**src/rtl/mem_port_arbiter_pkg.sv**
```systemverilog
// -----------------------------------------------------------------------------
// mem_port_arbiter_pkg
// Shared types and constants for the unified memory port arbiter.
//   arb_state_t : arbiter FSM states (IDLE, REQ, WAIT, DRAIN)
//   arb_owner_t : which requester owns the current bus transaction
//   mem_req_t   : latched bus request fields at the default data width
//   MEM_TIMEOUT_DEFAULT : default WAIT-state timeout in cycles
// -----------------------------------------------------------------------------
package mem_port_arbiter_pkg;

  localparam int MEM_XLEN            = 32;
  localparam int MEM_TIMEOUT_DEFAULT = 255;

  typedef enum logic [1:0] {
    IDLE  = 2'd0,
    REQ   = 2'd1,
    WAIT  = 2'd2,
    DRAIN = 2'd3
  } arb_state_t;

  typedef enum logic {
    OWN_IF = 1'b0,
    OWN_DM = 1'b1
  } arb_owner_t;

  typedef struct packed {
    logic                    we;
    logic [MEM_XLEN-1:0]     addr;
    logic [MEM_XLEN-1:0]     wdata;
    logic [MEM_XLEN/8-1:0]   be;
  } mem_req_t;

endpackage

```
**src/rtl/mem_port_arbiter_if.sv**
```systemverilog
// -----------------------------------------------------------------------------
// mem_port_arbiter_if
// Bundles every non-clock/reset signal of the memory port arbiter.
//   flush                 : taken-branch kill of the fetch in flight
//   if_req_* / if_resp_*  : instruction fetch request/response + if_stall
//   dm_req_* / dm_resp_*  : data access request/response + dm_stall
//   bus_req_* / bus_resp_*: the single shared memory bus
// Modports:
//   master : the arbiter (bus master; serves the pipeline requesters)
//   slave  : the environment (pipeline requesters and the memory)
// -----------------------------------------------------------------------------
interface mem_port_arbiter_if #(
  parameter int XLEN = 32
) ();

  logic                flush;

  logic                if_req_valid;
  logic [XLEN-1:0]     if_req_addr;
  logic                if_resp_valid;
  logic [XLEN-1:0]     if_resp_rdata;
  logic                if_resp_err;
  logic                if_stall;

  logic                dm_req_valid;
  logic                dm_req_we;
  logic [XLEN-1:0]     dm_req_addr;
  logic [XLEN-1:0]     dm_req_wdata;
  logic [XLEN/8-1:0]   dm_req_be;
  logic                dm_resp_valid;
  logic [XLEN-1:0]     dm_resp_rdata;
  logic                dm_resp_err;
  logic                dm_stall;

  logic                bus_req_valid;
  logic                bus_req_ready;
  logic                bus_req_we;
  logic [XLEN-1:0]     bus_req_addr;
  logic [XLEN-1:0]     bus_req_wdata;
  logic [XLEN/8-1:0]   bus_req_be;
  logic                bus_resp_valid;
  logic [XLEN-1:0]     bus_resp_rdata;
  logic                bus_resp_err;

  modport master (
    input  flush,
    input  if_req_valid, if_req_addr,
    output if_resp_valid, if_resp_rdata, if_resp_err, if_stall,
    input  dm_req_valid, dm_req_we, dm_req_addr, dm_req_wdata, dm_req_be,
    output dm_resp_valid, dm_resp_rdata, dm_resp_err, dm_stall,
    output bus_req_valid, bus_req_we, bus_req_addr, bus_req_wdata, bus_req_be,
    input  bus_req_ready,
    input  bus_resp_valid, bus_resp_rdata, bus_resp_err
  );

  modport slave (
    output flush,
    output if_req_valid, if_req_addr,
    input  if_resp_valid, if_resp_rdata, if_resp_err, if_stall,
    output dm_req_valid, dm_req_we, dm_req_addr, dm_req_wdata, dm_req_be,
    input  dm_resp_valid, dm_resp_rdata, dm_resp_err, dm_stall,
    input  bus_req_valid, bus_req_we, bus_req_addr, bus_req_wdata, bus_req_be,
    output bus_req_ready,
    output bus_resp_valid, bus_resp_rdata, bus_resp_err
  );

endinterface

```
**src/rtl/mem_port_arbiter.sv**
```systemverilog
// -----------------------------------------------------------------------------
// mem_port_arbiter
// Shares one memory bus port between instruction fetch (IF) and data access
// (DM). One transaction at a time: IDLE grants (DM first), REQ presents the
// latched request until accepted, WAIT returns the response to its owner,
// DRAIN swallows the response of a fetch killed by a taken branch.
// Ports:
//   clk  : rising-edge clock
//   rst  : synchronous active-high reset
//   port : mem_port_arbiter_if.master (requesters, stalls, memory bus)
// -----------------------------------------------------------------------------
module mem_port_arbiter
  import mem_port_arbiter_pkg::*;
#(
  parameter int XLEN           = MEM_XLEN,
  parameter int TIMEOUT_CYCLES = MEM_TIMEOUT_DEFAULT,
  parameter int CNT_W          = $clog2(TIMEOUT_CYCLES + 1)
) (
  input  logic              clk,
  input  logic              rst,
  mem_port_arbiter_if.master port
);

  localparam logic [1:0] S_IDLE  = IDLE;
  localparam logic [1:0] S_REQ   = REQ;
  localparam logic [1:0] S_WAIT  = WAIT;
  localparam logic [1:0] S_DRAIN = DRAIN;

  // The counter is cleared on acceptance, so the last WAIT cycle before the
  // forced completion is the one where it still reads TIMEOUT_CYCLES-1.
  localparam logic [CNT_W-1:0] CNT_LAST = CNT_W'(TIMEOUT_CYCLES - 1);
  localparam logic [CNT_W-1:0] CNT_ONE  = CNT_W'(1);
  localparam logic [CNT_W-1:0] CNT_ZERO = CNT_W'(0);

  typedef struct packed {
    logic                we;
    logic [XLEN-1:0]     addr;
    logic [XLEN-1:0]     wdata;
    logic [XLEN/8-1:0]   be;
  } req_t;

  localparam req_t REQ_ZERO = req_t'(0);

  logic [1:0]         state_q, state_d;
  arb_owner_t         owner_q, owner_d;
  logic               kill_q, kill_d;
  logic [CNT_W-1:0]   cnt_q, cnt_d;
  req_t               req_q, req_d;
  logic               bus_req_valid_q, bus_req_valid_d;

  logic               timeout_s;
  logic               fetch_flush_s;
  logic               kill_now_s;
  logic               fire_s;
  logic               if_resp_valid_s;
  logic               dm_resp_valid_s;
  logic [XLEN-1:0]    resp_rdata_s;
  logic               resp_err_s;

  // Timeout and flush qualifiers shared by the FSM
  always_comb begin
    timeout_s     = (cnt_q == CNT_LAST);
    fetch_flush_s = port.flush && (owner_q == OWN_IF);
    // A flush arriving in the very cycle of acceptance still kills the fetch.
    kill_now_s    = kill_q || fetch_flush_s;
  end

  // FSM next state, request latch, kill flag and timeout counter
  always_comb begin
    state_d  = state_q;
    owner_d  = owner_q;
    kill_d   = kill_q;
    cnt_d    = cnt_q;
    req_d    = req_q;
    fire_s   = 1'b0;
    case (state_q)
      S_IDLE: begin
        kill_d = 1'b0;
        if (port.dm_req_valid) begin
          owner_d     = OWN_DM;
          req_d.we    = port.dm_req_we;
          req_d.addr  = port.dm_req_addr;
          req_d.wdata = port.dm_req_wdata;
          req_d.be    = port.dm_req_be;
          state_d     = S_REQ;
        end else if (port.if_req_valid && !port.flush) begin
          owner_d     = OWN_IF;
          req_d.we    = 1'b0;
          req_d.addr  = port.if_req_addr;
          req_d.wdata = {XLEN{1'b0}};
          req_d.be    = {(XLEN/8){1'b1}};
          state_d     = S_REQ;
        end else begin
          state_d     = S_IDLE;
        end
      end
      S_REQ: begin
        if (port.bus_req_ready) begin
          cnt_d  = CNT_ZERO;
          kill_d = 1'b0;
          if (kill_now_s) begin
            state_d = S_DRAIN;
          end else begin
            state_d = S_WAIT;
          end
        end else begin
          kill_d  = kill_now_s;
          state_d = S_REQ;
        end
      end
      S_WAIT: begin
        if (port.bus_resp_valid || timeout_s) begin
          // A response landing in the flush cycle belongs to a dead fetch.
          fire_s  = !fetch_flush_s;
          state_d = S_IDLE;
        end else begin
          cnt_d = cnt_q + CNT_ONE;
          if (fetch_flush_s) begin
            state_d = S_DRAIN;
          end else begin
            state_d = S_WAIT;
          end
        end
      end
      S_DRAIN: begin
        if (port.bus_resp_valid || timeout_s) begin
          state_d = S_IDLE;
        end else begin
          cnt_d   = cnt_q + CNT_ONE;
          state_d = S_DRAIN;
        end
      end
      default: begin
        state_d = S_IDLE;
      end
    endcase
    bus_req_valid_d = (state_d == S_REQ);
  end

  // Response steering: bus data passes straight through, timeout yields err/0
  always_comb begin
    if (rst) begin
      if_resp_valid_s = 1'b0;
      dm_resp_valid_s = 1'b0;
      resp_rdata_s    = {XLEN{1'b0}};
      resp_err_s      = 1'b0;
    end else begin
      if_resp_valid_s = fire_s && (owner_q == OWN_IF);
      dm_resp_valid_s = fire_s && (owner_q == OWN_DM);
      if (fire_s && port.bus_resp_valid) begin
        resp_rdata_s = port.bus_resp_rdata;
        resp_err_s   = port.bus_resp_err;
      end else if (fire_s) begin
        resp_rdata_s = {XLEN{1'b0}};
        resp_err_s   = 1'b1;
      end else begin
        resp_rdata_s = {XLEN{1'b0}};
        resp_err_s   = 1'b0;
      end
    end
  end

  // State, owner, kill flag, counter and request latch registers
  always_ff @(posedge clk) begin
    if (rst) begin
      state_q         <= S_IDLE;
      owner_q         <= OWN_IF;
      kill_q          <= 1'b0;
      cnt_q           <= CNT_ZERO;
      req_q           <= REQ_ZERO;
      bus_req_valid_q <= 1'b0;
    end else begin
      state_q         <= state_d;
      owner_q         <= owner_d;
      kill_q          <= kill_d;
      cnt_q           <= cnt_d;
      req_q           <= req_d;
      bus_req_valid_q <= bus_req_valid_d;
    end
  end

  assign port.bus_req_valid = bus_req_valid_q;
  assign port.bus_req_we    = req_q.we;
  assign port.bus_req_addr  = req_q.addr;
  assign port.bus_req_wdata = req_q.wdata;
  assign port.bus_req_be    = req_q.be;

  assign port.if_resp_valid = if_resp_valid_s;
  assign port.if_resp_rdata = if_resp_valid_s ? resp_rdata_s : {XLEN{1'b0}};
  assign port.if_resp_err   = if_resp_valid_s && resp_err_s;
  assign port.dm_resp_valid = dm_resp_valid_s;
  assign port.dm_resp_rdata = dm_resp_valid_s ? resp_rdata_s : {XLEN{1'b0}};
  assign port.dm_resp_err   = dm_resp_valid_s && resp_err_s;

  assign port.if_stall = port.if_req_valid && !if_resp_valid_s;
  assign port.dm_stall = port.dm_req_valid && !dm_resp_valid_s;

endmodule
```
**src/flat_wrapper.sv**
```systemverilog
// flat-port wrapper written by rule: the top's interface ports become plain ports
module mem_port_arbiter_flat import mem_port_arbiter_pkg::*;
#(
  parameter int XLEN           = MEM_XLEN,
  parameter int TIMEOUT_CYCLES = MEM_TIMEOUT_DEFAULT,
  parameter int CNT_W          = $clog2(TIMEOUT_CYCLES + 1)
)
  (clk, rst, port_flush, port_if_req_valid, port_if_req_addr, port_if_resp_valid, port_if_resp_rdata, port_if_resp_err, port_if_stall, port_dm_req_valid, port_dm_req_we, port_dm_req_addr, port_dm_req_wdata, port_dm_req_be, port_dm_resp_valid, port_dm_resp_rdata, port_dm_resp_err, port_dm_stall, port_bus_req_valid, port_bus_req_we, port_bus_req_addr, port_bus_req_wdata, port_bus_req_be, port_bus_req_ready, port_bus_resp_valid, port_bus_resp_rdata, port_bus_resp_err);
  mem_port_arbiter_if #(.XLEN(XLEN)) port_i ();
  input  logic clk;
  input  logic rst;
  input wire logic [$bits(port_i.flush)-1:0] port_flush;
  input wire logic [$bits(port_i.if_req_valid)-1:0] port_if_req_valid;
  input wire logic [$bits(port_i.if_req_addr)-1:0] port_if_req_addr;
  output wire logic [$bits(port_i.if_resp_valid)-1:0] port_if_resp_valid;
  output wire logic [$bits(port_i.if_resp_rdata)-1:0] port_if_resp_rdata;
  output wire logic [$bits(port_i.if_resp_err)-1:0] port_if_resp_err;
  output wire logic [$bits(port_i.if_stall)-1:0] port_if_stall;
  input wire logic [$bits(port_i.dm_req_valid)-1:0] port_dm_req_valid;
  input wire logic [$bits(port_i.dm_req_we)-1:0] port_dm_req_we;
  input wire logic [$bits(port_i.dm_req_addr)-1:0] port_dm_req_addr;
  input wire logic [$bits(port_i.dm_req_wdata)-1:0] port_dm_req_wdata;
  input wire logic [$bits(port_i.dm_req_be)-1:0] port_dm_req_be;
  output wire logic [$bits(port_i.dm_resp_valid)-1:0] port_dm_resp_valid;
  output wire logic [$bits(port_i.dm_resp_rdata)-1:0] port_dm_resp_rdata;
  output wire logic [$bits(port_i.dm_resp_err)-1:0] port_dm_resp_err;
  output wire logic [$bits(port_i.dm_stall)-1:0] port_dm_stall;
  output wire logic [$bits(port_i.bus_req_valid)-1:0] port_bus_req_valid;
  output wire logic [$bits(port_i.bus_req_we)-1:0] port_bus_req_we;
  output wire logic [$bits(port_i.bus_req_addr)-1:0] port_bus_req_addr;
  output wire logic [$bits(port_i.bus_req_wdata)-1:0] port_bus_req_wdata;
  output wire logic [$bits(port_i.bus_req_be)-1:0] port_bus_req_be;
  input wire logic [$bits(port_i.bus_req_ready)-1:0] port_bus_req_ready;
  input wire logic [$bits(port_i.bus_resp_valid)-1:0] port_bus_resp_valid;
  input wire logic [$bits(port_i.bus_resp_rdata)-1:0] port_bus_resp_rdata;
  input wire logic [$bits(port_i.bus_resp_err)-1:0] port_bus_resp_err;
  assign port_i.flush = port_flush;
  assign port_i.if_req_valid = port_if_req_valid;
  assign port_i.if_req_addr = port_if_req_addr;
  assign port_if_resp_valid = port_i.if_resp_valid;
  assign port_if_resp_rdata = port_i.if_resp_rdata;
  assign port_if_resp_err = port_i.if_resp_err;
  assign port_if_stall = port_i.if_stall;
  assign port_i.dm_req_valid = port_dm_req_valid;
  assign port_i.dm_req_we = port_dm_req_we;
  assign port_i.dm_req_addr = port_dm_req_addr;
  assign port_i.dm_req_wdata = port_dm_req_wdata;
  assign port_i.dm_req_be = port_dm_req_be;
  assign port_dm_resp_valid = port_i.dm_resp_valid;
  assign port_dm_resp_rdata = port_i.dm_resp_rdata;
  assign port_dm_resp_err = port_i.dm_resp_err;
  assign port_dm_stall = port_i.dm_stall;
  assign port_bus_req_valid = port_i.bus_req_valid;
  assign port_bus_req_we = port_i.bus_req_we;
  assign port_bus_req_addr = port_i.bus_req_addr;
  assign port_bus_req_wdata = port_i.bus_req_wdata;
  assign port_bus_req_be = port_i.bus_req_be;
  assign port_i.bus_req_ready = port_bus_req_ready;
  assign port_i.bus_resp_valid = port_bus_resp_valid;
  assign port_i.bus_resp_rdata = port_bus_resp_rdata;
  assign port_i.bus_resp_err = port_bus_resp_err;
  mem_port_arbiter #(.XLEN(XLEN), .TIMEOUT_CYCLES(TIMEOUT_CYCLES), .CNT_W(CNT_W)) u_core (.clk(clk), .rst(rst), .port(port_i));
endmodule
```
**config.mk**
```make
export PLATFORM = ihp-sg13g2
export DESIGN_NAME = mem_port_arbiter_flat
export DESIGN_NICKNAME = d
export VERILOG_FILES = /design/src/rtl/mem_port_arbiter_pkg.sv /design/src/rtl/mem_port_arbiter_if.sv /design/src/rtl/mem_port_arbiter.sv /design/src/flat_wrapper.sv
export SDC_FILE = /design/constraint.sdc
export NUM_CORES = 1
export LEC_CHECK = 0
export BUFFER_PORTS_ARGS = -buffer_cell sg13g2_buf_2
export CORE_MARGIN = 24
export CORE_UTILIZATION = 30
export CTS_CLUSTER_SIZE = 7
export DETAILED_ROUTE_END_ITERATION = 10
export SLEW_MARGIN = 15
export SYNTH_ARGS = -nofsm -noshare
export SYNTH_HDL_FRONTEND = slang
export SYNTH_SLANG_ARGS = --single-unit
```
**constraint.sdc**
```tcl
create_clock -name clk -period 3.5 [get_ports clk]
set_input_delay 0.35 -clock clk [delete_from_list [all_inputs] [get_ports clk]]
set_output_delay 0.35 -clock clk [all_outputs]
set_load 0.02 [all_outputs]
```
==> impl_metrics.py, run 1 <==
metrics = {
    "clock_network": {
        "cts_root_buf": "buf_8",
        "cts.path.max_buffers": 2,
        "cts_resized": 0,
        "insertion_delay_ns": 0.29,
        "clock_sinks": 82,
        "clk_pin_slew_ns": 0.03,
        "cts_buffers": 17,
        "htree_levels": 4,
        "cts_hold_buf": 0,
        "cts_setup_buffers": 0,
        "cts_tree": "done",
    },
    "synth": {
        "syn_avg_cell_area_sq_um": 14.9,
        "ys.flop_type": "dfrbpq_1",
        "synthCells": 547,
        "yosysUniqueCellTypes": 28,
        "seq_area_frac_synth_pct": 49.2,
        "synth_top_area_share_pct": 49.2,
        "yosysWarnings": 1,
        "yosys.area.top_type": "dfrbpq_1",
        "netlist_top_cells_count": "nor2_1 (112), dfrbpq_1 (82), a21oi_1 (70)",
        "syn_area_sq_um": 8170,
        "synthMostInstantiatedCell": "nor2_1",
        "synthTopCellsByArea": "dfrbpq_1 (49%), nor2_1 (10%), a21oi_1 (7.8%)",
        "synth_seq_cells": 82,
    },
    "sta": {
        "fin_tns_setup_ns": 0,
        "worst_slew_pin_slew_ns": 0.345,
        "drv_fanout": 1,
        "fin_crit_ns": 2.33,
        "max_freq_ghz": 0.429,
        "rsz0062_at_grt": "no",
        "setup_viol": 0,
        "finalClockSkew_ns": 0.00687,
        "slew_violations": 0,
        "hold_viol_final": 0,
        "relSlewSlack_pct": 86.3,
        "hold_slack_ns": 0.237,
        "period_share_pct": 66.6,
    },
    "power": {
        "leakage_nw": 981,
        "ir_drop_mv": 3.85,
        "p_switching_mw": 0.518,
        "p_int_mw": 2.18,
        "power.density_nw_per_um2": 224,
        "power_frac_comb_pct": 11.8,
        "clkPwrFrac_pct": 37.2,
        "seqPwrFrac_pct": 51.0,
        "switching_share_pct": 19.2,
    },
    "placed_design": {
        "hpwl_um": 21100,
        "gp_congestion": 0.641,
        "io_buffers": 280,
    },
    "route": {
        "num_vias": 4719,
        "dr_wl_metal3_um": 12200,
        "wl_metal4_um": 211,
        "antenna_left": 0,
        "wl_metal2_um": 12200,
        "vias_per_cell": 4.98,
        "routedWlPerCell_um": 26.0,
        "drt_first_iter_violations": 169,
        "wl_um": 24600,
        "dr.pass1.iters": 4,
        "route.detailed.drc": 0,
    },
    "global_routing": {
        "overflow": 0,
        "antenna_found_initial": 0,
        "grt_pass1_vias": 4955,
        "grt_pass1_wl_um": 35400,
        "grt_max_degree": 17,
        "grt_use_total_pct": 7.02,
    },
    "worst_setup_path": {
        "path_buf_inv": 3,
        "r2r_start": "u_core.state_q[0]",
        "setup.worst_path.end_class": "output port",
        "crit_type": "reg -> out",
        "cp.arrival_ns": 1.98,
        "reg2reg_to": "u_core.port.bus_req_wdata[4]",
        "r2r_cells": 7,
        "cp.required_ns": 3.15,
        "cpMostUsedCell": "buf_1",
        "critPathSlowestCell": "buf_1",
        "crit_chain": "and4_1, and4_2, o21ai_1, nand2b_1, buf_1, buf_1, nor2_2, buf_2",
        "cp-start-kind": "flop",
        "max_stage_delay_ns": 0.24,
        "crit_family": "simple AND/OR/NAND/NOR gates",
        "rrSetupSlack_ns": 2.08,
        "cp_max_fo": 8,
    },
    "min_path": {
        "hold-path-endpoint": "u_core.port.bus_req_be[1]",
        "worstHoldStart": "port_dm_req_be[1]",
        "hp-class": "in -> reg",
        "min_path_cells": 3,
    },
    "cells_and_area": {
        "n_antenna_cell": 0,
        "syn_to_final_growth_pct": 47.1,
        "multi_input_area_sq_um": 3530,
        "fill_cells": 1702,
        "fin_nets": 1076,
        "drive_above_1_share_pct": 34.7,
        "register_area_sq_um": 4020,
    },
    "die": {
        "ioPinCount": 281,
        "die_w_um": 213,
        "start_util_pct": 30.5,
        "core_area_sq_um": 26800,
        "core.rowCount": 43,
        "die_area_sq_um": 45400,
        "nWellTaps": 0,
        "die_h_um": 213,
    },
    "status": {
        "violations": "fanout limit",
        "status": "finished with violations",
    },
    "flow_run": {
        "drv_cap": 0,
    },
}
-- final cells by class --
class | count | area share, %
flip-flops and latches | 82 | 33.4
multi-input cells | 398 | 29.4
repair buffers | 341 | 24.8
clock buffers | 17 | 6.23
tie cells | 82 | 4.95
clock inverters | 14 | 0.634
inverters | 13 | 0.589
-- worst register-to-register path, delay by kind of cell (launching register included) --
family	cells	stage delay, ns
and+or+nand+nor	3	0.39
AOI/OAI and AO/OA	1	0.10
DFF	1	0.22
buffers and inverters	3	0.57
-- sequential cells by signal, summed over array words and instances (netlist names) --
| signal | cells |
|---|---|
| u_core.port.bus_req_addr | 32 |
| u_core.port.bus_req_wdata | 32 |
| u_core.cnt_q | 8 |
| u_core.port.bus_req_be | 4 |
| u_core.state_q | 2 |
| u_core.kill_q | 1 |
| u_core.owner_q | 1 |
| u_core.port.bus_req_valid | 1 |
| u_core.port.bus_req_we | 1 |
-- power groups by stage --
stage,sequential [mW],clock (mW),combinational (mW)
finish,1.37,1.00,0.319
global route,1.38,1.07,0.357
CTS,1.38,1.03,0.323
detailed placement,1.39,0,0.322
global placement,1.39,0,0.320
floorplan,1.42,0,0.146
-- through the flow --
| step | total power [mW] | util, % | worst slack (ns) | instances | instance area, sq um |
|---|---|---|---|---|---|
| 2_1_floorplan | 1.56 | - | 2.02 | 628 | 8760 |
| 3_3_place_gp | 1.71 | 41.8 | 1.46 | 916 | 11200 |
| 3_5_place_dp | 1.71 | 41.8 | 1.41 | 916 | 11200 |
| 4_1_cts | 2.73 | 44.9 | 1.15 | 947 | 12000 |
| 5_1_grt | 2.81 | 44.9 | 1.01 | 947 | 12000 |
| 6_report | 2.70 | 44.9 | 1.17 | 947 | 12000 |
-- layer usage --
metal   share of wire, %  vias up  track usage [%]
Metal1                 -     2592                -
Metal2                49     2093             16.1
Metal3                50       34             12.3
Metal4              0.86        0                0
Metal5                 0        -                0
-- layout by cell type (no fill, tap or decap), types with 3 or more instances in the layout --
master    count
buf_2       280
nor2_1      112
dfrbpq_1     82
tiehi        82
a21oi_1      70
buf_1        61
nor2b_1      40
nand2_1      37
nor3_1       34
a22oi_1      34
nor2_2       29
inv_1        27
o21ai_1      17
buf_16       16
a221oi_1      5
and2_1        4
nand2b_1      3
nand3_1       3
-- how the worst max path moves through the flow --
stage / from / endpoint / cells past startpoint / slack (ns)
after floorplan: u_core.cnt_q[4] / port_if_resp_rdata[10] / 8 / 2.02
final: u_core.cnt_q[4] / port_if_resp_rdata[8] / 8 / 1.17
after global placement: port_flush / port_if_resp_rdata[16] / 9 / 1.46
after global routing: u_core.cnt_q[4] / port_if_resp_rdata[8] / 8 / 1.01
after detailed placement: port_flush / port_if_resp_rdata[8] / 9 / 1.41
after CTS: u_core.cnt_q[4] / port_if_resp_rdata[8] / 8 / 1.15
-- logic make-up (layout without fill, tap and decap cells) --
kind of cell,after synthesis,after routing,share of synthesized area (%)
and+or+nand+nor,271,271,27.9
AOI/OAI and AO/OA,126,126,15.1
DFF,82,82,49.2
buffers and inverters,66,385,7.55
other,1,82,0.0888
muxes,1,1,0.222
Power figures use the tool's default switching activity.
==> inputs of run 2 (changes only) <==
Settings changed: ABC_AREA set to 1.
Clock period 3.5 ns to 2.2 ns, I/O delays scaled along.
==> run 2 against run 1 <==
Compared with the run above: the flow still finishes with violations (fanout limit); sequential power is 61% higher; non-clock buffer count up 7; cell count grew 0.63%; routed wire length rose by 1.4%; synthesized cell count decreased by 1.1%; power increased by 60%; synthesized area up 6.9%; sequential share of layout area decreased by 1.1 points; setup slack worse by 0.82 ns; combinational power is 65% higher; critical path type unchanged; largest cell class unchanged.
==> impl_metrics.py, run 2 <==
metrics = {
    "clock_network": {
        "htree_levels": 4,
        "cts.path.max_buffers": 2,
        "cts_resized": 0,
        "clk_pin_slew_ns": 0.03,
        "insertion_delay_ns": 0.30,
        "cts_tree": "done",
        "cts_buffers": 17,
        "clock_sinks": 82,
        "cts_hold_buf": 0,
        "cts_setup_buffers": 0,
        "cts_root_buf": "buf_8",
    },
    "route": {
        "drt_first_iter_violations": 235,
        "wl_metal4_um": 346,
        "wl_metal2_um": 12300,
        "dr.pass1.iters": 4,
        "dr_wl_metal3_um": 12300,
        "routedWlPerCell_um": 26.2,
        "route.detailed.drc": 0,
        "antenna_left": 0,
        "vias_per_cell": 4.94,
        "num_vias": 4705,
        "wl_um": 25000,
    },
    "placed_design": {
        "gp_congestion": 0.619,
        "io_buffers": 280,
        "place_inst": 922,
        "hpwl_um": 21600,
    },
    "die": {
        "start_util_pct": 30.8,
        "core_area_sq_um": 28300,
        "die_area_sq_um": 47800,
        "nWellTaps": 0,
        "die_w_um": 219,
        "ioPinCount": 281,
        "die_h_um": 219,
        "core.rowCount": 44,
    },
    "status": {
        "status": "finished with violations",
        "violations": "fanout limit",
    },
    "synth": {
        "seq_area_frac_synth_pct": 46.0,
        "syn_area_sq_um": 8730,
        "synth_seq_cells": 82,
        "synthMostInstantiatedCell": "dfrbpq_1",
        "yosys.area.top_type": "dfrbpq_1",
        "ys.flop_type": "dfrbpq_1",
        "netlist_top_cells_count": "dfrbpq_1 (82), a21oi_1 (81), nor3_2 (58)",
        "syn_avg_cell_area_sq_um": 16.1,
        "yosysWarnings": 1,
        "synthTopCellsByArea": "dfrbpq_1 (46%), nor3_2 (11%), a21oi_1 (8.4%)",
        "synth_top_area_share_pct": 46.0,
        "synthCells": 541,
        "yosysUniqueCellTypes": 24,
    },
    "worst_setup_path": {
        "rrSetupSlack_ns": 0.87,
        "cp_max_fo": 8,
        "setup.worst_path.end_class": "output port",
        "crit_type": "reg -> out",
        "cp-start-kind": "flop",
        "cp.required_ns": 1.98,
        "cp.arrival_ns": 1.63,
    },
    "global_routing": {
        "antenna_found_initial": 0,
        "overflow": 0,
        "grt_pass1_vias": 4908,
        "grt_pass1_wl_um": 35700,
        "grt_max_degree": 17,
        "grt_use_total_pct": 6.78,
    },
    "sta": {
        "setup_viol": 0,
        "max_freq_ghz": 0.542,
        "fin_tns_setup_ns": 0,
        "fin_crit_ns": 1.85,
        "worst_slew_pin_slew_ns": 0.261,
        "hold_viol_final": 0,
        "rsz0062_at_grt": "no",
        "finalClockSkew_ns": 0.00322,
        "slew_violations": 0,
        "drv_fanout": 1,
        "relSlewSlack_pct": 89.6,
        "period_share_pct": 83.9,
    },
    "cells_and_area": {
        "n_antenna_cell": 0,
        "fin_nets": 1082,
        "final_cells": 953,
        "final_cell_mix": "buf_2 (288), dfrbpq_1 (82), tiehi (82), a21oi_1 (81), inv_1 (67)",
        "final_common_cell": "buf_2",
        "drive_above_1_share_pct": 40.8,
        "final_util_pct": 43.8,
        "syn_to_final_growth_pct": 42.3,
    },
    "power": {
        "power.density_nw_per_um2": 348,
        "leakage_nw": 1060,
        "ir_drop_mv": 4.02,
    },
    "flow_run": {
        "drv_cap": 0,
    },
    "min_path": {
        "hp-class": "in -> reg",
    },
}
run 2: final cells by class:
class | instances | area [sq um]
Clock buffer | 17 | 749
Sequential cell | 82 | 4020
Inverter | 57 | 318
Tie cell | 82 | 595
Fill cell | 1800 | 15900
Clock inverter | 14 | 76.2
Multi-Input combinational cell | 353 | 3610
Timing Repair Buffer | 348 | 3060
run 2: cell families after synthesis:
group | Yosys count | share of synthesized area (%)
AND/OR/NAND/NOR | 197 | 24.3
AO/OA/AOI/OAI | 156 | 17.0
buffers and inverters | 105 | 12.6
flip-flops | 82 | 46.0
other | 1 | 0.0831
run 2: report_power, final:
group          total, mW  switching [mW]  internal [mW]
registers           2.20          0.0394           2.16
clock network       1.60           0.492           1.11
logic              0.526           0.319          0.207
total               4.33           0.850           3.48
run 2: worst paths after layout:
| path | from | endpoint | depth (start not counted) |
|---|---|---|---|
| worst max-delay path | u_core.cnt_q[0] | port_if_resp_rdata[3] | 12 |
| worst min-delay path | port_dm_req_wdata[27] | u_core.port.bus_req_wdata[27] | 3 |
| worst max register to register | u_core.state_q[1] | u_core.port.bus_req_addr[30] | 8 |
| worst min register to register | u_core.port.bus_req_be[2] | u_core.port.bus_req_be[2] | 2 |
run 2: critical path, cell delays in order (launching register included):
cell      delay (ns)
dfrbpq_1        0.23
inv_2           0.05
nand2_2         0.05
nor2_2          0.06
nand2_2         0.05
nand2_1         0.04
nand2b_2        0.05
nor2_2          0.07
nand2_2         0.13
buf_2           0.15
buf_1           0.20
nor3_2          0.11
buf_2           0.13
run 2: per-layer routing:
layer / share of wire, % / GRT usage (%) / vias up
Metal5: 0.088 / 0 / -
Metal1: - / - / 2606
Metal3: 49 / 12.0 / 47
Metal2: 49 / 15.4 / 2048
Metal4: 1.4 / 0 / 4
run 2: per-stage QoR:
step | power [mW] | setup slack, ns | area, sq um | hold WS [ns]
final | 4.33 | 0.354 | 12400 | 0.112
after global routing | 4.49 | 0.210 | 12400 | 0.0866
after CTS | 4.37 | 0.312 | 12400 | 0.0810
after detailed placement | 2.75 | 0.603 | 11600 | 0.279
after global placement | 2.74 | 0.606 | 11600 | 0.276
after floorplan | 2.52 | 1.05 | 9320 | 0.271
==> inputs of run 3 (changes only) <==
Settings changed: ABC_AREA 1 to 0.
Clock period 2.2 ns to 1.75 ns, I/O delays scaled along.
==> run 3 against run 2 <==
Compared with the run above: the flow still finishes with violations (fanout limit); via count grew 1.3%; clock power grew 26%; routed wire length grew 0.40%; largest cell class unchanged; largest power group unchanged.
==> impl_metrics.py, run 3 (synthesized netlist as in run 1, its figures left out) <==
metrics = {
    "status": {
        "status": "finished with violations",
        "violations": "fanout limit",
    },
    "die": {
        "core.rowCount": 43,
        "die_area_sq_um": 45400,
        "nWellTaps": 0,
        "ioPinCount": 281,
        "die_w_um": 213,
        "start_util_pct": 30.5,
        "die_h_um": 213,
        "core_area_sq_um": 26800,
    },
    "sta": {
        "slew_violations": 0,
        "finalClockSkew_ns": 0.00585,
        "drv_fanout": 1,
        "fin_ws_ns": 0.105,
        "period_share_pct": 94.0,
        "hold_viol_final": 0,
        "worst_slew_pin_slew_ns": 0.233,
        "relSlewSlack_pct": 90.7,
        "max_freq_ghz": 0.608,
        "setup_viol": 0,
        "hold_slack_ns": 0.0599,
        "fin_crit_ns": 1.65,
    },
    "route": {
        "num_vias": 4767,
        "vias_per_cell": 4.94,
        "routedWlPerCell_um": 26.0,
        "dr.pass1.iters": 4,
        "wl_um": 25100,
        "route.detailed.drc": 0,
        "antenna_left": 0,
        "drt_first_iter_violations": 175,
    },
    "placed_design": {
        "gp_congestion": 0.650,
        "place_ws_ns": 0.282,
        "io_buffers": 280,
        "place_inst": 928,
        "hpwl_um": 21200,
    },
    "cells_and_area": {
        "fin_nets": 1094,
        "final_cells": 965,
        "final_common_cell": "buf_2",
        "syn_to_final_growth_pct": 51.4,
        "final_cell_mix": "buf_2 (289), nor2_1 (111), tiehi (82), dfrbpq_1 (80), a21oi_1 (70)",
        "drive_above_1_share_pct": 37.0,
        "fill_cells": 1675,
        "multi_input_area_sq_um": 3570,
        "n_antenna_cell": 0,
        "register_area_sq_um": 4020,
    },
    "global_routing": {
        "overflow": 0,
        "grt_pass1_wl_um": 36000,
        "grt_max_degree": 17,
        "antenna_found_initial": 0,
        "grt_pass1_vias": 4994,
        "grt_use_total_pct": 7.15,
    },
    "worst_setup_path": {
        "cp.required_ns": 1.57,
        "cp-start-kind": "flop",
        "setup.worst_path.end_class": "output port",
        "cp_max_fo": 8,
        "cp.arrival_ns": 1.47,
        "crit_type": "reg -> out",
    },
    "power": {
        "seqPwrFrac_pct": 50.5,
        "leakage_nw": 966,
        "p_switching_mw": 1.06,
        "power.density_nw_per_um2": 441,
        "power_frac_comb_pct": 12.4,
        "p_int_mw": 4.38,
        "finalPower_mw": 5.45,
        "ir_drop_mv": 6.24,
        "clkPwrFrac_pct": 37.2,
        "switching_share_pct": 19.5,
    },
    "clock_network": {
        "cts_root_buf": "buf_8",
        "htree_levels": 4,
        "cts_tree": "done",
        "cts.path.max_buffers": 2,
        "cts_buffers": 17,
        "clk_pin_slew_ns": 0.03,
        "clock_sinks": 82,
        "insertion_delay_ns": 0.29,
    },
    "flow_run": {
        "drv_cap": 0,
    },
    "min_path": {
        "hp-class": "in -> reg",
    },
}
## run 3: power groups by stage
stage	Combinational, mW	Sequential (mW)	Clock (mW)
after floorplan	0.292	2.83	0
after global placement	0.668	2.77	0
after detailed placement	0.675	2.77	0
after CTS	0.677	2.75	2.07
after global routing	0.753	2.76	2.15
final	0.675	2.75	2.02
## run 3: through the flow
step	cell area [sq um]	utilization [%]	TNS, ns
2_1_floorplan	8760	-	0
3_3_place_gp	11300	42.4	0
3_5_place_dp	11300	42.4	0
4_1_cts	12200	45.5	0
5_1_grt	12400	46.2	-0.0173
6_report	12400	46.2	0
## run 3: timing repair
action | CTS | global route
setup endpoints to repair | 16 | 64
hold buffers | 0 | 0
pin swaps | 0 | 5
gates resized for setup | 3 | 22
setup buffers | 0 | 6
## run 3: cell type report
class,count,area share (%)
Tie cell,82,4.81
Sequential cell,82,32.5
Clock inverter,14,0.616
Inverter,13,0.572
Timing Repair Buffer,359,26.6
Clock buffer,17,6.06
Multi-Input combinational cell,398,28.9
## run 3: layer usage
layer	track usage [%]	part of all wire [%]	up-vias	wire length [um]
Metal5	0	0	-	0
Metal1	-	-	2627	-
Metal3	12.1	48	39	12000
Metal2	16.7	51	2101	12700
Metal4	0.233	1.4	0	351
## run 3: worst paths after layout
check                     from                   endpoint  slack, ns  depth (start not counted)
max            u_core.cnt_q[5]      port_if_resp_rdata[3]       0.10                          8
min          port_dm_req_be[1]  u_core.port.bus_req_be[1]       0.06                          3
max reg2reg    u_core.cnt_q[5]            u_core.cnt_q[3]       0.46                          7
min reg2reg      u_core.kill_q              u_core.kill_q       0.29                          2
## run 3: worst max-delay path: stages, from the launching register on
cell and delay [ns]:
dfrbpq_1 0.21, and4_1 0.17, and4_2 0.19, o21ai_1 0.08
nand2b_2 0.14, buf_8 0.11, buf_8 0.09, nor2_2 0.08
buf_8 0.10
